[config.mk]
export PLATFORM = ihp-sg13g2
export DESIGN_NAME = usb_endpi_buffer
export DESIGN_NICKNAME = d
export VERILOG_FILES = /design/src/rtl/usb_endp_pkg.sv /design/src/rtl/endp_buf.sv /design/src/rtl/usb_endpi_buffer.sv
export SDC_FILE = /design/constraint.sdc
export NUM_CORES = 1
export LEC_CHECK = 0
export ABC_AREA = 1
export BUFFER_PORTS_ARGS = -buffer_cell sg13g2_buf_2
export CORE_AREA = 35 35 205 208
export CTS_BUF_LIST = sg13g2_buf_2 sg13g2_buf_4 sg13g2_buf_8
export DETAILED_ROUTE_END_ITERATION = 6
export DIE_AREA = 0 0 240 243
export PLACE_DENSITY = 0.47
export SKIP_LAST_GASP = 1
export SLEW_MARGIN = 20
export SYNTH_ARGS = -nofsm -noshare
export SYNTH_HDL_FRONTEND = slang
export SYNTH_SLANG_ARGS = --single-unit
[constraint.sdc]
create_clock -name clk -period 3.1 [get_ports clk]
set_input_delay 0.31 -clock clk [delete_from_list [all_inputs] [get_ports clk]]
set_output_delay 0.31 -clock clk [all_outputs]
set_load 0.01 [all_outputs]
[src/rtl/usb_endp_pkg.sv]
// usb_endp_pkg: state encoding and CTRL register bit positions shared by IN endpoint buffers
package usb_endp_pkg;
    typedef enum logic [1:0] {IDLE, ARMED, SEND, WAIT_HS} endp_state_t;
    localparam int CTRL_ARM     = 15;
    localparam int CTRL_CLR_TOG = 14;
    localparam int CTRL_HALT    = 13;
    localparam int CTRL_BUSY    = 15;
    localparam int CTRL_DONE    = 14;
    localparam int CTRL_TOG     = 12;
    localparam int LEN_W        = 7;
endpackage

[src/rtl/endp_buf.sv]
// endp_buf: packet RAM, 16-bit word write port, little-endian byte read port
// clk: clock; we/waddr/wdata: word write; raddr: byte address (bit 0 picks the byte); rdata: byte out
module endp_buf
    import usb_endp_pkg::*;
#(
    parameter int WORDS = 4,
    parameter int AW    = 2
) (
    input  logic          clk,
    input  logic          we,
    input  logic [AW-1:0] waddr,
    input  logic [15:0]   wdata,
    input  logic [AW:0]   raddr,
    output logic [7:0]    rdata
);
    logic [15:0] mem [WORDS];
    logic [15:0] word;

    always_ff @(posedge clk) begin
        if (we) mem[waddr] <= wdata;
    end

    assign word  = mem[raddr[AW:1]];
    assign rdata = raddr[0] ? word[15:8] : word[7:0];
endmodule

[src/rtl/usb_endpi_buffer.sv]
// usb_endpi_buffer: CPU transmit buffer and IN-token handshake engine for one USB IN endpoint
// CPU side: io_addr/io_wr/io_rd/io_wdata in, io_rdata out (registered, CTRL at CTRL_ADDR, DATA at DATA_ADDR)
// SIE side: in_token/hs_ack/hs_timeout in; tx_start/tx_pid1/tx_zlp, tx_valid/tx_ready/tx_data/tx_last, nak, stall out
// irq: packet-done interrupt, only driven when ENDPI_IRQ_EN is defined (then CTRL reads also clear done)
module usb_endpi_buffer
    import usb_endp_pkg::*;
#(
    parameter logic [15:0] CTRL_ADDR  = 16'h5000,
    parameter logic [15:0] DATA_ADDR  = 16'h5020,
    parameter int          MAX_PACKET = 8
) (
    input  logic        clk,
    input  logic        rst_n,
    input  logic [15:0] io_addr,
    input  logic        io_wr,
    input  logic        io_rd,
    input  logic [15:0] io_wdata,
    output logic [15:0] io_rdata,
    input  logic        in_token,
    input  logic        hs_ack,
    input  logic        hs_timeout,
    output logic        tx_start,
    output logic        tx_pid1,
    output logic        tx_zlp,
    output logic        tx_valid,
    input  logic        tx_ready,
    output logic [7:0]  tx_data,
    output logic        tx_last,
    output logic        nak,
    output logic        stall,
    output logic        irq
);
    localparam int WORDS = MAX_PACKET / 2;
    localparam int AW = (WORDS > 1) ? $clog2(WORDS) : 1;
    localparam logic [AW:0] WFULL = (AW + 1)'(WORDS);
    localparam logic [LEN_W-1:0] LMAX = LEN_W'(MAX_PACKET);

    endp_state_t st, st_n;
    logic tog, tog_n, done, done_n, halt, halt_n;
    logic [AW:0] wptr, wptr_n;
    logic [LEN_W-1:0] len, len_n, rptr, rptr_n, req_len;
    logic start_n, pid_n, zlp_n, nak_n, stall_n;
    logic ctrl_wr, ctrl_rd, data_wr, buf_we, last;
    logic [7:0] buf_byte;
    logic [15:0] rdata_n;
    logic unused;

    assign ctrl_wr = io_wr && io_addr == CTRL_ADDR;
    assign ctrl_rd = io_rd && io_addr == CTRL_ADDR;
    assign data_wr = io_wr && io_addr == DATA_ADDR;
    assign req_len = io_wdata[LEN_W-1:0] > LMAX ? LMAX : io_wdata[LEN_W-1:0];
    assign buf_we  = data_wr && st == IDLE && wptr != WFULL;
    assign last    = rptr == len - 1'b1;
    assign tx_valid = st == SEND;
    assign tx_last  = tx_valid && last;
    assign tx_data  = tx_valid ? buf_byte : 8'h00;
    assign rdata_n  = ctrl_rd ? {st != IDLE, done, halt, tog, 5'b0, len} : 16'h0000;
    assign unused   = ^io_wdata[12:7];

`ifdef ENDPI_IRQ_EN
    assign irq = done;
`else
    assign irq = 1'b0;
`endif

    endp_buf #(.WORDS(WORDS), .AW(AW)) u_buf (
        .clk   (clk),
        .we    (buf_we),
        .waddr (wptr[AW-1:0]),
        .wdata (io_wdata),
        .raddr (rptr[AW:0]),
        .rdata (buf_byte)
    );

    // Token and SIE events resolve against the current state first; the
    // CPU CTRL write is applied last so it overrides them where they overlap.
    always_comb begin
        st_n    = st;
        tog_n   = tog;
        done_n  = done;
        halt_n  = halt;
        wptr_n  = wptr;
        len_n   = len;
        rptr_n  = rptr;
        start_n = 1'b0;
        pid_n   = 1'b0;
        zlp_n   = 1'b0;
        nak_n   = 1'b0;
        stall_n = 1'b0;
        if (in_token && halt) begin
            stall_n = 1'b1;
        end else if (in_token && st == IDLE) begin
            nak_n = 1'b1;
        end else if (in_token && st == ARMED) begin
            start_n = 1'b1;
            pid_n   = tog;
            zlp_n   = len == '0;
            rptr_n  = '0;
            st_n    = len == '0 ? WAIT_HS : SEND;
        end
        if (st == SEND && tx_ready) begin
            rptr_n = rptr + 1'b1;
            st_n   = last ? WAIT_HS : SEND;
        end
        if (st == WAIT_HS && hs_ack) begin
            tog_n  = ~tog;
            done_n = 1'b1;
            wptr_n = '0;
            st_n   = IDLE;
        end else if (st == WAIT_HS && hs_timeout) begin
            st_n = ARMED;
        end
        if (buf_we) wptr_n = wptr + 1'b1;
`ifdef ENDPI_IRQ_EN
        if (ctrl_rd) done_n = 1'b0;
`endif
        if (ctrl_wr) begin
            done_n = 1'b0;
            halt_n = io_wdata[CTRL_HALT];
            tog_n  = io_wdata[CTRL_CLR_TOG] ? 1'b0 : tog_n;
            if (st == IDLE) begin
                len_n  = req_len;
                wptr_n = '0;
                st_n   = io_wdata[CTRL_ARM] ? ARMED : st_n;
            end
        end
    end

    always_ff @(posedge clk or negedge rst_n) begin
        if (!rst_n) begin
            st       <= IDLE;
            tog      <= 1'b0;
            done     <= 1'b0;
            halt     <= 1'b0;
            wptr     <= '0;
            len      <= '0;
            rptr     <= '0;
            tx_start <= 1'b0;
            tx_pid1  <= 1'b0;
            tx_zlp   <= 1'b0;
            nak      <= 1'b0;
            stall    <= 1'b0;
            io_rdata <= 16'h0000;
        end else begin
            st       <= st_n;
            tog      <= tog_n;
            done     <= done_n;
            halt     <= halt_n;
            wptr     <= wptr_n;
            len      <= len_n;
            rptr     <= rptr_n;
            tx_start <= start_n;
            tx_pid1  <= pid_n;
            tx_zlp   <= zlp_n;
            nak      <= nak_n;
            stall    <= stall_n;
            io_rdata <= rdata_n;
        end
    end
endmodule

-- Word-level counts from Yosys, hierarchy flattened
Memory sizes are Yosys's and may differ from the RTL's.
Cells that the tools add are included.
- memories kept: 1
- logic and storage cells: 89
- bits in registers: 43
- bits in writable memories: 64
- bits of input ports: 40
- memory list (memory ; words ; width ; read ports ; clocked after Yosys merged registers in ; wr ports ; RTL line ; RTL):
    u_buf.mem ; 4 ; 16 ; 1 ; 0 ; 1 ; endp_buf.sv:16 ; logic [15:0] mem [WORDS];
- bitwise gates (word level): 1
- add/sub/neg operators: 3
- multiplexer cells: 42
- magnitude comparators: 1
- reductions and logical operators: 19
- equal/unequal tests: 9
- operators with widths (kind ; number):
    7-bit two-way mux ; 5
    16-bit by 15-bit == test with 1-bit output, second input constant ; 2
    1-bit two-way mux ; 21
    2-bit two-way mux ; 9
    16-bit two-way mux ; 1
    8-bit two-way mux ; 2
    1-bit logical AND ; 12
    3-bit two-way mux ; 4
    7-bit by 1-bit adder with 7-bit output, second input constant ; 1
    7-bit == test ; 1
    7-bit by 4-bit greater-than comparator with 1-bit output, second input constant ; 1
    7-bit logical NOT ; 1
    7-bit by 1-bit subtractor with 7-bit output, second input constant ; 1
    2-bit nonzero test ; 3
    2-bit == test, second input constant ; 2
    2-bit by 1-bit inequality test with 1-bit output, second input constant ; 2
    3-bit by 1-bit adder with 3-bit output, second input constant ; 1
    3-bit inequality test, second input constant ; 1
    3-bit AND reduction ; 1
    2-bit by 1-bit == test with 1-bit output, second input constant ; 1
    2-bit logical NOT ; 1
    2-bit AND reduction ; 1
    1-bit NOT ; 1

-- Longest topological paths before layout
Gate-level depths: netlist of run 1.
- word-level depth: 11
- mapped depth: 11

-- By module
A second synthesis of run 1 with hierarchy kept.
- cells, all modules: 651
- area, all modules: 9224.3 µm²
- modules (own cells, without submodules) (module ; area each (µm²) ; cells an instance ; times used):
    endp_buf ; 6080.1 ; 427 ; 1
    usb_endpi_buffer ; 3144.2 ; 224 ; 1

-- Worst setup path before layout of run 1
Ideal clock, no wire load.
- path kind: flip-flop to output port
- from: reg rptr[0]
- to: out tx_data[5]
- slack: 1.916 ns
- cell stages (with the launch flop): 7
- arrival time: 0.874 ns
- cells stage by stage: dfrbpq_1 buf_2 inv_1 buf_1 nor2_1 o21ai_1 and3_1
- cells in the longest elaborated chain, start to end: 2
- RTL lines (item ; RTL line ; RTL):
    from (decl) ; usb_endpi_buffer.sv:41 ; logic [LEN_W-1:0] len, len_n, rptr, rptr_n, req_len;
    from (signal assigned) ; usb_endpi_buffer.sv:151 ; rptr <= rptr_n;
    8-bit two-way mux ; endp_buf.sv:24 ; assign rdata = raddr[0] ? word[15:8] : word[7:0];
    8-bit two-way mux ; usb_endpi_buffer.sv:56 ; assign tx_data = tx_valid ? buf_byte : 8'h00;
    to (decl) ; usb_endpi_buffer.sv:27 ; output logic [7:0] tx_data,
Every way passes these cells.

-- Worst setup path after layout of run 1
- from: reg rptr[1]
- to: out tx_data[6]
- cells in the longest elaborated chain, start to end: 3
- RTL lines (item ; RTL line):
    memory read 4 x 16 bit ; n/a
    8-bit two-way mux ; endp_buf.sv:24
    8-bit two-way mux ; usb_endpi_buffer.sv:56
Every way passes these cells.

==> results of run 1 <==
[layer usage]
metal,track usage [%],vias up,wire length (µm)
Metal3,7.25,41,8690
Metal5,0,-,0
Metal4,0,0,292
Metal1,-,2003,-
Metal2,9.74,1675,9160
[how the worst min path moves through the flow]
stage,cells after the start,startpoint,end
after floorplan,2,done,io_rdata[14]
after global placement,2,done,io_rdata[14]
after detailed placement,2,done,io_rdata[14]
after CTS,3,in_token,stall
after global routing,3,in_token,stall
final,3,in_token,stall
[synth_stat cells, types with 12 or more instances]
cell	number
o21ai_1	101
dfrbpq_1	96
nand2_1	76
inv_1	46
nor2_1	40
nand3_1	24
nand2_2	21
buf_1	16
a21oi_1	13
a221oi_1	13
buf_8	12
[layout make-up]
class | count | area, µm²
flip-flops and latches | 96 | 4700
repair buffers | 98 | 824
tie cells | 73 | 530
inverters | 48 | 272
fillers | 1947 | 19100
clock buffers | 17 | 401
multi-input cells | 333 | 3020
[worst min-delay path, cell delays in order]
cell     delay [ns]
buf_2          0.06
nand2_1        0.04
inv_1          0.03
[power by group through the flow]
stage               clock [mW]  sequential [mW]  combinational (mW)
finish                   0.700             1.78               0.574
global route             0.764             1.79               0.657
CTS                      0.720             1.78               0.586
detailed placement           0             1.80               0.582
global placement             0             1.80               0.586
floorplan                    0             1.79               0.359
[cells by family (layout without fill, tap and decap cells)]
| logic type | Yosys count | in the layout | share of synthesized area (%) |
|---|---|---|---|
| AO/OA/AOI/OAI | 129 | 129 | 14.7 |
| XOR/XNOR | 4 | 4 | 0.683 |
| AND/OR/NAND/NOR | 200 | 200 | 20.2 |
| other | 2 | 73 | 0.171 |
| buffers and inverters | 83 | 163 | 8.90 |
| flip-flops | 96 | 96 | 55.3 |
[state kept, by name, summed over array words and instances, names as in the netlist]
name,cells
io_rdata,8
u_buf.mem,64
tx_zlp,1
rptr,7
stall,1
done,1
st,2
halt,1
tx_start,1
nak,1
tog,1
tx_pid1,1
wptr,3
len,4
[cells in the final DEF, fill, tap and decap left out, types with 2 or more instances in the layout]
cell	netlist	layout
o21ai_1	101	101
dfrbpq_1	96	96
nand2_1	76	76
tiehi	1	64
buf_2	3	62
inv_1	46	46
nor2_1	40	40
buf_1	16	36
nand3_1	24	24
nand2_2	21	21
buf_8	12	17
a21oi_1	13	13
a221oi_1	13	13
nand2b_1	9	9
and3_1	9	9
tielo	1	9
nor3_1	6	6
xnor2_1	4	4
nor2b_1	3	3
nor2_2	3	3
nor3_2	3	3
inv_4	2	2
nor4_1	2	2
[metrics by stage]
| stage | std cells | hold WS, ns | setup WS, ns | utilization (%) |
|---|---|---|---|---|
| after floorplan | 585 | 0.254 | 1.92 | - |
| after global placement | 648 | 0.268 | 1.34 | 32.4 |
| after detailed placement | 648 | 0.263 | 1.28 | 32.4 |
| after CTS | 665 | 0.213 | 1.09 | 33.7 |
| after global routing | 665 | 0.221 | 0.960 | 33.7 |
| final | 665 | 0.236 | 1.12 | 33.7 |
==> metrics.sh, run 1 <==
STATUS='complete, but fails checks'
FAILED_CHECKS='fanout limit'
GRT_REMAINING_OVERFLOW=0
GRT_SETUP_UNREPAIRED='false'
DESIGN.CORE.AREA_UM2=28900
SYN_AREA_UM2=8500
TIMING.CRITICAL_PATH.MODE_CELL='buf_1'
FIN_WORST_SKEW_NS=0.00396
YOSYS-TOP-CELLS-AREA='dfrbpq_1 (55%), o21ai_1 (11%), nand2_1 (6.5%)'
CP-END-KIND='output port'
GROUTE.USAGE.OVERALL_PCT=4.19
CP-ENDPOINT='tx_data[6]'
GP_CONGESTION=0.512
WIRE_PER_INST_UM=27.3
CRITICAL_PATH.N_BUFFERS_INVERTERS=4
REQUIRED_NS=2.79
CRIT_CELLS=8
R2R_SETUP_SLACK_NS=1.45
DRC_ERRORS=0
MAXSLEWHEADROOM_PCT=76.4
YOSYS.CELL_TYPES.COUNT=30
POST-DP-HPWL_UM=14600
FIRST_PASS_ITERS=4
CTS_SETUP_BUFFERS=0
DIE-AREA_UM2=58300
ANTENNA_FOUND_INITIAL=0
PLACEMENT.CELL_AREA_UM2=9350
WORST_R2R_PATH_DEPTH=9
DRV_FANOUT=1
TIMING.RR.START='st[0]'
REPORT.FINAL.SLEW_VIOL_COUNT=0
POWER_PER_CELL_AREA_nW_PER_UM2=313
MAX_SLEW.WORST_PIN.SLEW_NS=0.592
P_INT_mW=2.34
CLOCK_TREE.ROOT_CELL='buf_8'
CTS_BUFFERS=17
NETS_FINISH=707
TIMING.FINAL.HOLD_VIOLATIONS=0
PORT-BUFFER-COUNT=62
CRIT_PATH_MAX_INCR_DELAY_NS=0.22
PLACEMENTROWS=45
STARTPOINT='rptr[1]'
FINAL_PERIOD_MINUS_WORST_SETUP_SLACK_NS=1.98
CP.ARRIVAL_NS=1.67
TOTAL_OF_MAX_CAP_VIOLATIONS=0
ANTENNA_CELL_COUNT=0
STARTING_DENSITY_PCT=29.4
PATH_CLK_SLEW_NS=0.03
WORST_SETUP_PATH_START_KIND='flop'
DIE_W_UM=240
TAP-CELL-COUNT=0
PATH_DELAY_FAMILY='buffers and inverters'
SYN2LAYOUT_AREA_GROWTH_PCT=14.8
SYNTH_WARNINGS=1
VIA_COUNT_OF_THE_FIRST_GLOBAL_ROUTING_PASS=3824
DETAIL_ROUTE.WIRELENGTH_UM=18100
GRT_FIRST_PASS_WIRELENGTH_UM=27300
RATIO_OF_FINAL_MINIMUM_PERIOD_TO_CLOCK_PERIOD_PCT=63.7
POSTSYNTHCELLCOUNT=514
IO-PIN-COUNT=72
YOSYS_MOST_USED_DFF='dfrbpq_1'
LKG_PWR_nW=1220
CTS_TREE='built'
REGTOREGENDPOINT='u_buf.mem[3][2]'
HP-CLASS='in -> reg'
FRACTION_OF_FINAL_LAYOUT_CELLS_SIZED_BEYOND_DRIVE_STRENGTH_1_PCT=16.5
POSTCTSRESIZEDCELLS=0
SYNTH_TOP_AREA_SHARE_PCT=55.3
POWER.TOTAL_mW=3.05
NETLIST.TOP_CELL.BY_AREA='dfrbpq_1'
WORSTSKEWPAIRLATENCY_NS=0.23
SETUP_VIOL=0
PATH_CELLS='inv_1 > nor2_2 > buf_1 > buf_1 > a221oi_1 > o21ai_1 > and3_1 > buf_2'
CLOCKPOWERSHARE_PCT=22.9
ROUTE.ANTENNA.REMAINING_NETS=0
NUMCLOCKSINKS=96
POWER.SHARE.SEQUENTIAL_PCT=58.3
NUM_VIAS=3719
MAX-CLOCK-PATH-BUFFERS=2
VDD_IR_DROP_MAX_uV=2080
FINAL_DESIGN_AREA_NO_FILL_UM2=9750
FMAXACHIEVABLE_GHz=0.506
MAXIMUM_NUMBER_OF_PINS_ON_ONE_NET_BEFORE_GLOBAL_ROUTE_REPAIR=17
POWER.SHARE.COMBINATIONAL_PCT=18.8
SEQ_CELLS_POST_SYNTH=96
DIE_H_UM=243
CRITICAL_PATH.SLOWEST_CELL='dfrbpq_1'
SETUP.WORST_PATH.CLASS='reg -> out'
WORST-PATH-MAX-FANOUT=8
DRT_FIRST_ITER_VIOLATIONS=145
CTS-HOLD-FIX-BUFFERS=0
TIMING.SETUP.TNS_NS=0
P_SWITCHING_mW=0.715
DRT-VIAS-PER-INSTANCE=5.59
SW_FRAC_OF_TOTAL_PCT=23.4
CTS_MAX_LEVEL=4
SYN_AREA_PER_CELL_UM2=16.5
SEQUENTIAL_TO_TOTAL_AREA_SHARE_FROM_YOSYS_STAT_PCT=55.3
No activity file was read; power rests on OpenSTA's default activity.
==> inputs of run 2 (changes only) <==
Settings changed: PLACE_DENSITY 0.47 to 0.49.
Clock period 3.1 ns to 1.8 ns, I/O delays scaled along.
==> metrics.sh, run 2 (same netlist as run 1, synthesis figures left out) <==
STATUS='complete, but fails checks'
FAILED_CHECKS='fanout limit'
SYN2LAYOUT_AREA_GROWTH_PCT=15.6
MAX_SLEW.WORST_PIN.SLEW_NS=0.337  # -0.255 ns
TIMING.SETUP.TNS_NS=0  # unchanged
FINAL_PERIOD_MINUS_WORST_SETUP_SLACK_NS=1.66
WORST-PATH-MAX-FANOUT=8  # unchanged
CTS_SETUP_BUFFERS=0  # unchanged
VDD_IR_DROP_MAX_uV=4440  # +110%
DRT_FIRST_ITER_VIOLATIONS=178  # +23%
VIA_COUNT_OF_THE_FIRST_GLOBAL_ROUTING_PASS=3869  # +1.2%
TIMING.RR.START='st[0]'
GROUTE.USAGE.OVERALL_PCT=4.23  # +0.046 points
CTS-HOLD-FIX-BUFFERS=0  # unchanged
POST-DP-HPWL_UM=14700  # +0.29%
PATH_CELLS='nand2_1 > inv_1 > buf_1 > a221oi_1 > o21ai_1 > and3_1 > buf_2'
HOLD_DEPTH=2  # -1
SEQ_AREA_UM2=4700  # unchanged
IO-PIN-COUNT=72  # unchanged
DIE_H_UM=243  # unchanged
DIE_W_UM=240  # unchanged
WORST_SETUP_PATH_START_KIND='flop'
TAP-CELL-COUNT=0  # unchanged
REPORT.FINAL.SLEW_VIOL_COUNT=0  # unchanged
DETAIL_ROUTE.WIRELENGTH_UM=18400  # +1.6%
CRIT_PATH_MAX_INCR_DELAY_NS=0.25  # +0.03 ns
MAXIMUM_NUMBER_OF_PINS_ON_ONE_NET_BEFORE_GLOBAL_ROUTE_REPAIR=17  # unchanged
GRT_FIRST_PASS_WIRELENGTH_UM=27300  # about the same
GP_CONGESTION=0.544  # +6.2%
BIGGESTREGSBYFLOPS='u_buf.mem x64, io_rdata x8, rptr x7'
CRITICAL_PATH.SLOWEST_CELL='dfrbpq_1'
TIMING.FINAL.HOLD_VIOLATIONS=0  # unchanged
TIMING.HOLD.WORST_ENDPOINT='tog'
MULTI_INPUT_COMB_AREA_UM2=3020  # unchanged
STARTPOINT_OF_THE_MOST_CRITICAL_HOLD_PATH='io_wdata[14]'
FIRST_PASS_ITERS=4  # unchanged
ANTENNA_CELL_COUNT=0  # unchanged
WORSTSKEWPAIRLATENCY_NS=0.23  # about the same
NETS_FINISH=713  # +0.85%
CTS_BUFFERS=17  # unchanged
CTS_TREE='built'
FRACTION_OF_FINAL_LAYOUT_CELLS_SIZED_BEYOND_DRIVE_STRENGTH_1_PCT=17.6  # +1.0 points
SETUP.WORST_PATH.CLASS='reg -> out'
COUNT_OF_FILLER_CELLS_INSERTED_IN_THE_LAYOUT=1939  # -0.41%
MOST_COMMON_CELL_AFTER_LAYOUT_FILL_AND_TAPS_ASIDE='o21ai_1'
NUMCLOCKSINKS=96  # unchanged
ANTENNA_FOUND_INITIAL=0  # unchanged
CTS_MAX_LEVEL=4  # unchanged
POWER_PER_CELL_AREA_nW_PER_UM2=541  # +73%
MAX-CLOCK-PATH-BUFFERS=2  # unchanged
GRT_SETUP_UNREPAIRED='false'
STARTING_DENSITY_PCT=29.4  # unchanged
LKG_PWR_nW=1220  # -0.34%
RATIO_OF_FINAL_MINIMUM_PERIOD_TO_CLOCK_PERIOD_PCT=92.0
HP-CLASS='in -> reg'
NUM_VIAS=3763  # +1.2%
WORST_R2R_PATH_DEPTH=8  # -1
POST_LAYOUT_NONFILLER_INSTANCES=671  # +0.90%
PATH_CLK_SLEW_NS=0.03  # about the same
FIN_WORST_SKEW_NS=0.00367  # -0.000294 ns
LARGEST_REGISTER_FF_COUNT=64  # unchanged
DPL_CELLS=654  # +0.93%
CP-END-KIND='output port'
WIRE_PER_INST_UM=27.5  # +0.73%
SETUP_VIOL=0  # unchanged
R2R_SETUP_SLACK_NS=0.36  # -1.09 ns
PLACEMENTROWS=45  # unchanged
REQUIRED_NS=1.62  # -1.17 ns
DRV_FANOUT=1  # unchanged
CRITICAL_PATH.N_BUFFERS_INVERTERS=3  # -1
GRT_REMAINING_OVERFLOW=0  # unchanged
DRT-VIAS-PER-INSTANCE=5.61  # +0.28%
DRC_ERRORS=0  # unchanged
TOTAL_OF_MAX_CAP_VIOLATIONS=0  # unchanged
POSTCTSRESIZEDCELLS=0  # unchanged
PATH_DELAY_FAMILY='buffers and inverters'
FMAXACHIEVABLE_GHz=0.604
PORT-BUFFER-COUNT=62  # unchanged
COMMONEST_NON_FILL_NON_TAP_CELLS_IN_THE_LAYOUT='o21ai_1 (101), dfrbpq_1 (96), nand2_1 (76)'
ROUTE.ANTENNA.REMAINING_NETS=0  # unchanged
REGTOREGENDPOINT='u_buf.mem[3][15]'
DESIGN.CORE.AREA_UM2=28900  # unchanged
DIE-AREA_UM2=58300  # unchanged
CP.ARRIVAL_NS=1.48  # -0.19 ns
MAXSLEWHEADROOM_PCT=86.6  # +10 points
CLOCK_TREE.ROOT_CELL='buf_8'
TOP_REGISTER='u_buf.mem'
-- run 2: cell count changes in the layout (fill, tap and decap cells not counted), sizes merged --
cell	previous run	this run
buf	115	121
-- run 2: layout make-up --
cell class	count	share of cell area, %
sequential	96	47.9
clock buffer	17	4.08
tie	73	5.39
multi-input combinational	333	30.8
timing repair buffer	104	9.09
inverter	48	2.77
-- run 2: metal layers --
| layer | track usage (%) | vias to the layer above | wire length [µm] |
|---|---|---|---|
| Metal1 | - | 2021 | - |
| Metal5 | 0 | - | 6 |
| Metal2 | 9.46 | 1703 | 9200 |
| Metal4 | 0 | 2 | 122 |
| Metal3 | 7.63 | 37 | 9110 |
-- run 2: power breakdown --
| group | total [mW] | switching (mW) | internal (mW) |
|---|---|---|---|
| Sequential | 3.08 | 0.0606 | 3.02 |
| Clock | 1.21 | 0.520 | 0.688 |
| Combinational | 1.02 | 0.692 | 0.333 |
| Total | 5.31 | 1.27 | 4.04 |
-- run 2: how the worst max path moves through the flow --
stage,from,endpoint,slack (ns),cells past startpoint
after global routing,rptr[0],tx_data[3],0.03,7
after CTS,rptr[0],tx_data[3],0.14,7
after global placement,io_addr[10],u_buf.mem[2][10],0.38,9
after detailed placement,io_addr[6],u_buf.mem[3][7],0.37,8
after floorplan,rptr[0],tx_data[5],0.75,6
final,rptr[0],tx_data[3],0.14,7
-- run 2: per-stage QoR --
stage | hold WS [ns] | utilization, % | power [mW] | setup WS (ns) | area (µm²)
2_1_floorplan | 0.254 | - | 3.71 | 0.746 | 9010
3_5_place_dp | 0.263 | 32.6 | 4.13 | 0.368 | 9420
3_3_place_gp | 0.264 | 32.6 | 4.13 | 0.383 | 9420
5_1_grt | 0.0795 | 34.0 | 5.56 | 0.0318 | 9820
6_report | 0.0963 | 34.0 | 5.31 | 0.143 | 9820
4_1_cts | 0.0821 | 34.0 | 5.36 | 0.136 | 9820
==> inputs of run 3 (changes only) <==
Settings changed: BUFFER_PORTS_ARGS -buffer_cell sg13g2_buf_2 to default, DONT_BUFFER_PORTS from default to 1, PLACE_DENSITY 0.49 to 0.46.
==> metrics.sh, run 3 (same netlist as run 1, synthesis figures left out) <==
ANTENNA_FOUND_INITIAL=0  # unchanged
COMMONEST_NON_FILL_NON_TAP_CELLS_IN_THE_LAYOUT='o21ai_1 (101), dfrbpq_1 (96), nand2_1 (76)'
PLACEMENTROWS=45  # unchanged
CRITICAL_PATH.SLOWEST_CELL='buf_1'
IO-PIN-COUNT=72  # unchanged
VIA_COUNT_OF_THE_FIRST_GLOBAL_ROUTING_PASS=3676  # -5.0%
SETUP_SLACK_AT_PLACEMENT_NS=0.320  # -0.0485 ns
REQUIRED_NS=1.62  # about the same
SYN2LAYOUT_AREA_GROWTH_PCT=8.77
DRC_ERRORS=0  # unchanged
STARTING_DENSITY_PCT=29.4  # unchanged
DRT_FIRST_ITER_VIOLATIONS=111  # -38%
CLOCK_TREE.ROOT_CELL='buf_8'
RATIO_OF_FINAL_MINIMUM_PERIOD_TO_CLOCK_PERIOD_PCT=89.7  # -2.4 points
LKG_PWR_nW=1250  # +2.8%
DR_WL_METAL3_UM=8820  # -3.2%
DRV_FANOUT=1  # unchanged
DIE_H_UM=243  # unchanged
POSTCTSRESIZEDCELLS=0  # unchanged
WORST_SETUP_PATH_START_KIND='flop'
SETUP.WORST_PATH.CLASS='reg -> out'
TOP_REGISTER='u_buf.mem'
POST-DP-HPWL_UM=14600  # -0.17%
HOLD_WS_NS=0.0274  # -0.0689 ns
FAILED_CHECKS='fanout limit'
DIE-AREA_UM2=58300  # unchanged
ROUTEDLENGTHMETAL2_UM=9500  # +3.3%
PORT-BUFFER-COUNT=0  # -100%
POWER_PER_CELL_AREA_nW_PER_UM2=562  # +3.9%
POWER.TOTAL_mW=5.19  # -2.2%
PATH_DELAY_FAMILY='buffers and inverters'
CRITICAL_PATH.N_BUFFERS_INVERTERS=3  # unchanged
SETUP_VIOL=0  # unchanged
FIRST_PASS_ITERS=4  # unchanged
MAXIMUM_NUMBER_OF_PINS_ON_ONE_NET_BEFORE_GLOBAL_ROUTE_REPAIR=33  # +16
R2R_SETUP_SLACK_NS=0.32  # -0.04 ns
TIMING.SETUP.TNS_NS=0  # unchanged
PATH_CLK_SLEW_NS=0.03  # about the same
STATUS='complete, but fails checks'
GRT_REMAINING_OVERFLOW=0  # unchanged
DIE_W_UM=240  # unchanged
MOST_COMMON_CELL_AFTER_LAYOUT_FILL_AND_TAPS_ASIDE='o21ai_1'
TIMING.FINAL.HOLD_VIOLATIONS=0  # unchanged
CTS_MAX_LEVEL=4  # unchanged
FMAXACHIEVABLE_GHz=0.620  # +2.7%
GRT_SETUP_UNREPAIRED='false'
CTS_SETUP_BUFFERS=0  # unchanged
PATH_CELLS='inv_1 > buf_1 > buf_1 > o21ai_1 > o21ai_1 > and3_1'
LARGEST_REGISTER_FF_COUNT=64  # unchanged
NETS_FINISH=652  # -8.6%
FIN_WORST_SKEW_NS=0.00186  # -0.00181 ns
BIGGESTREGSBYFLOPS='u_buf.mem x64, io_rdata x8, rptr x7'
MAX-CLOCK-PATH-BUFFERS=2  # unchanged
DESIGN.CORE.AREA_UM2=28900  # unchanged
WORST-PATH-MAX-FANOUT=7  # -1
CTS_TREE='built'
MAXSLEWHEADROOM_PCT=86.1  # -0.43 points
TOTAL_OF_MAX_CAP_VIOLATIONS=0  # unchanged
CRIT_PATH_MAX_INCR_DELAY_NS=0.22  # -0.03 ns
MAX_SLEW.WORST_PIN.SLEW_NS=0.348  # +0.0108 ns
SETUP_SLACK_NS=0.186  # +0.0428 ns
HP-CLASS='in -> reg'
GROUTE.USAGE.OVERALL_PCT=4.20  # -0.029 points
CRIT_CELLS=6  # -1
REPORT.FINAL.SLEW_VIOL_COUNT=0  # unchanged
CTS_BUFFERS=17  # unchanged
HOLD_DEPTH=1  # -1
NUM_VIAS=3490  # -7.3%
WIRE_PER_INST_UM=30.2  # +9.9%
PLACEMENT.CELL_AREA_UM2=8840  # -6.1%
ROUTE.ANTENNA.REMAINING_NETS=0  # unchanged
METAL4_LENGTH_UM=90  # -26%
COUNT_OF_FILLER_CELLS_INSERTED_IN_THE_LAYOUT=1932  # -0.36%
WORST_R2R_PATH_DEPTH=7  # -1
ANTENNA_CELL_COUNT=0  # unchanged
FINAL_DESIGN_AREA_NO_FILL_UM2=9240  # -5.9%
NUMCLOCKSINKS=96  # unchanged
CTS-HOLD-FIX-BUFFERS=0  # unchanged
CP.ARRIVAL_NS=1.43  # -0.05 ns
FINAL_PERIOD_MINUS_WORST_SETUP_SLACK_NS=1.61  # -0.0428 ns
DETAIL_ROUTE.WIRELENGTH_UM=18400  # -0.13%
GP_CONGESTION=0.511  # -6.1%
TAP-CELL-COUNT=0  # unchanged
DRT-VIAS-PER-INSTANCE=5.72  # +2.0%
GRT_FIRST_PASS_WIRELENGTH_UM=27000  # -1.1%
FRACTION_OF_FINAL_LAYOUT_CELLS_SIZED_BEYOND_DRIVE_STRENGTH_1_PCT=8.03  # -9.6 points
CP-END-KIND='output port'
WORSTSKEWPAIRLATENCY_NS=0.23  # about the same
VDD_IR_DROP_MAX_uV=6180  # +39%
[run 3: changes by cell type in the layout (fill, tap and decap cells not counted), sizes merged]
cell	change
buf	-61
[run 3: per-stage QoR]
step           utilization (%)  cells
6_report                  32.0    610
5_1_grt                   32.0    610
4_1_cts                   32.0    610
3_5_place_dp              30.6    593
3_3_place_gp              30.6    593
2_1_floorplan                -    585
[run 3: area by class of cell]
| class | instances | area [µm²] | area share (%) |
|---|---|---|---|
| timing repair buffer | 43 | 314 | 3.40 |
| sequential | 96 | 4700 | 50.9 |
| tie | 73 | 530 | 5.73 |
| inverter | 48 | 272 | 2.94 |
| clock buffer | 17 | 401 | 4.34 |
| multi-input combinational | 333 | 3020 | 32.7 |
[run 3: worst register-to-register path, stage delays in order, from the launching register on]
cell	delay (ns)
dfrbpq_1	0.21
inv_4	0.04
nand2_2	0.08
nor4_2	0.17
and2_2	0.17
nand3_1	0.31
buf_1	0.24
o21ai_1	0.12
[run 3: final timing paths]
kind,from,end
min reg2reg,done,io_rdata[14]
min,io_wdata[14],tog
max reg2reg,st[0],u_buf.mem[2][14]
max in group asynchronous,rst_n,rptr[1]
max,rptr[1],tx_data[6]
min in group asynchronous,rst_n,io_rdata[15]
[run 3: routing by layer]
| layer | track usage [%] | vias to the layer above | share of wire, % |
|---|---|---|---|
| Metal2 | 9.59 | 1567 | 52 |
| Metal5 | 0 | - | 0 |
| Metal1 | - | 1898 | - |
| Metal4 | 0 | 0 | 0.49 |
| Metal3 | 7.43 | 25 | 48 |
[run 3: power breakdown]
group	internal, mW	switching, mW
sequential	3.02	0.0590
combinational	0.264	0.632
clock	0.688	0.532
total	3.97	1.22
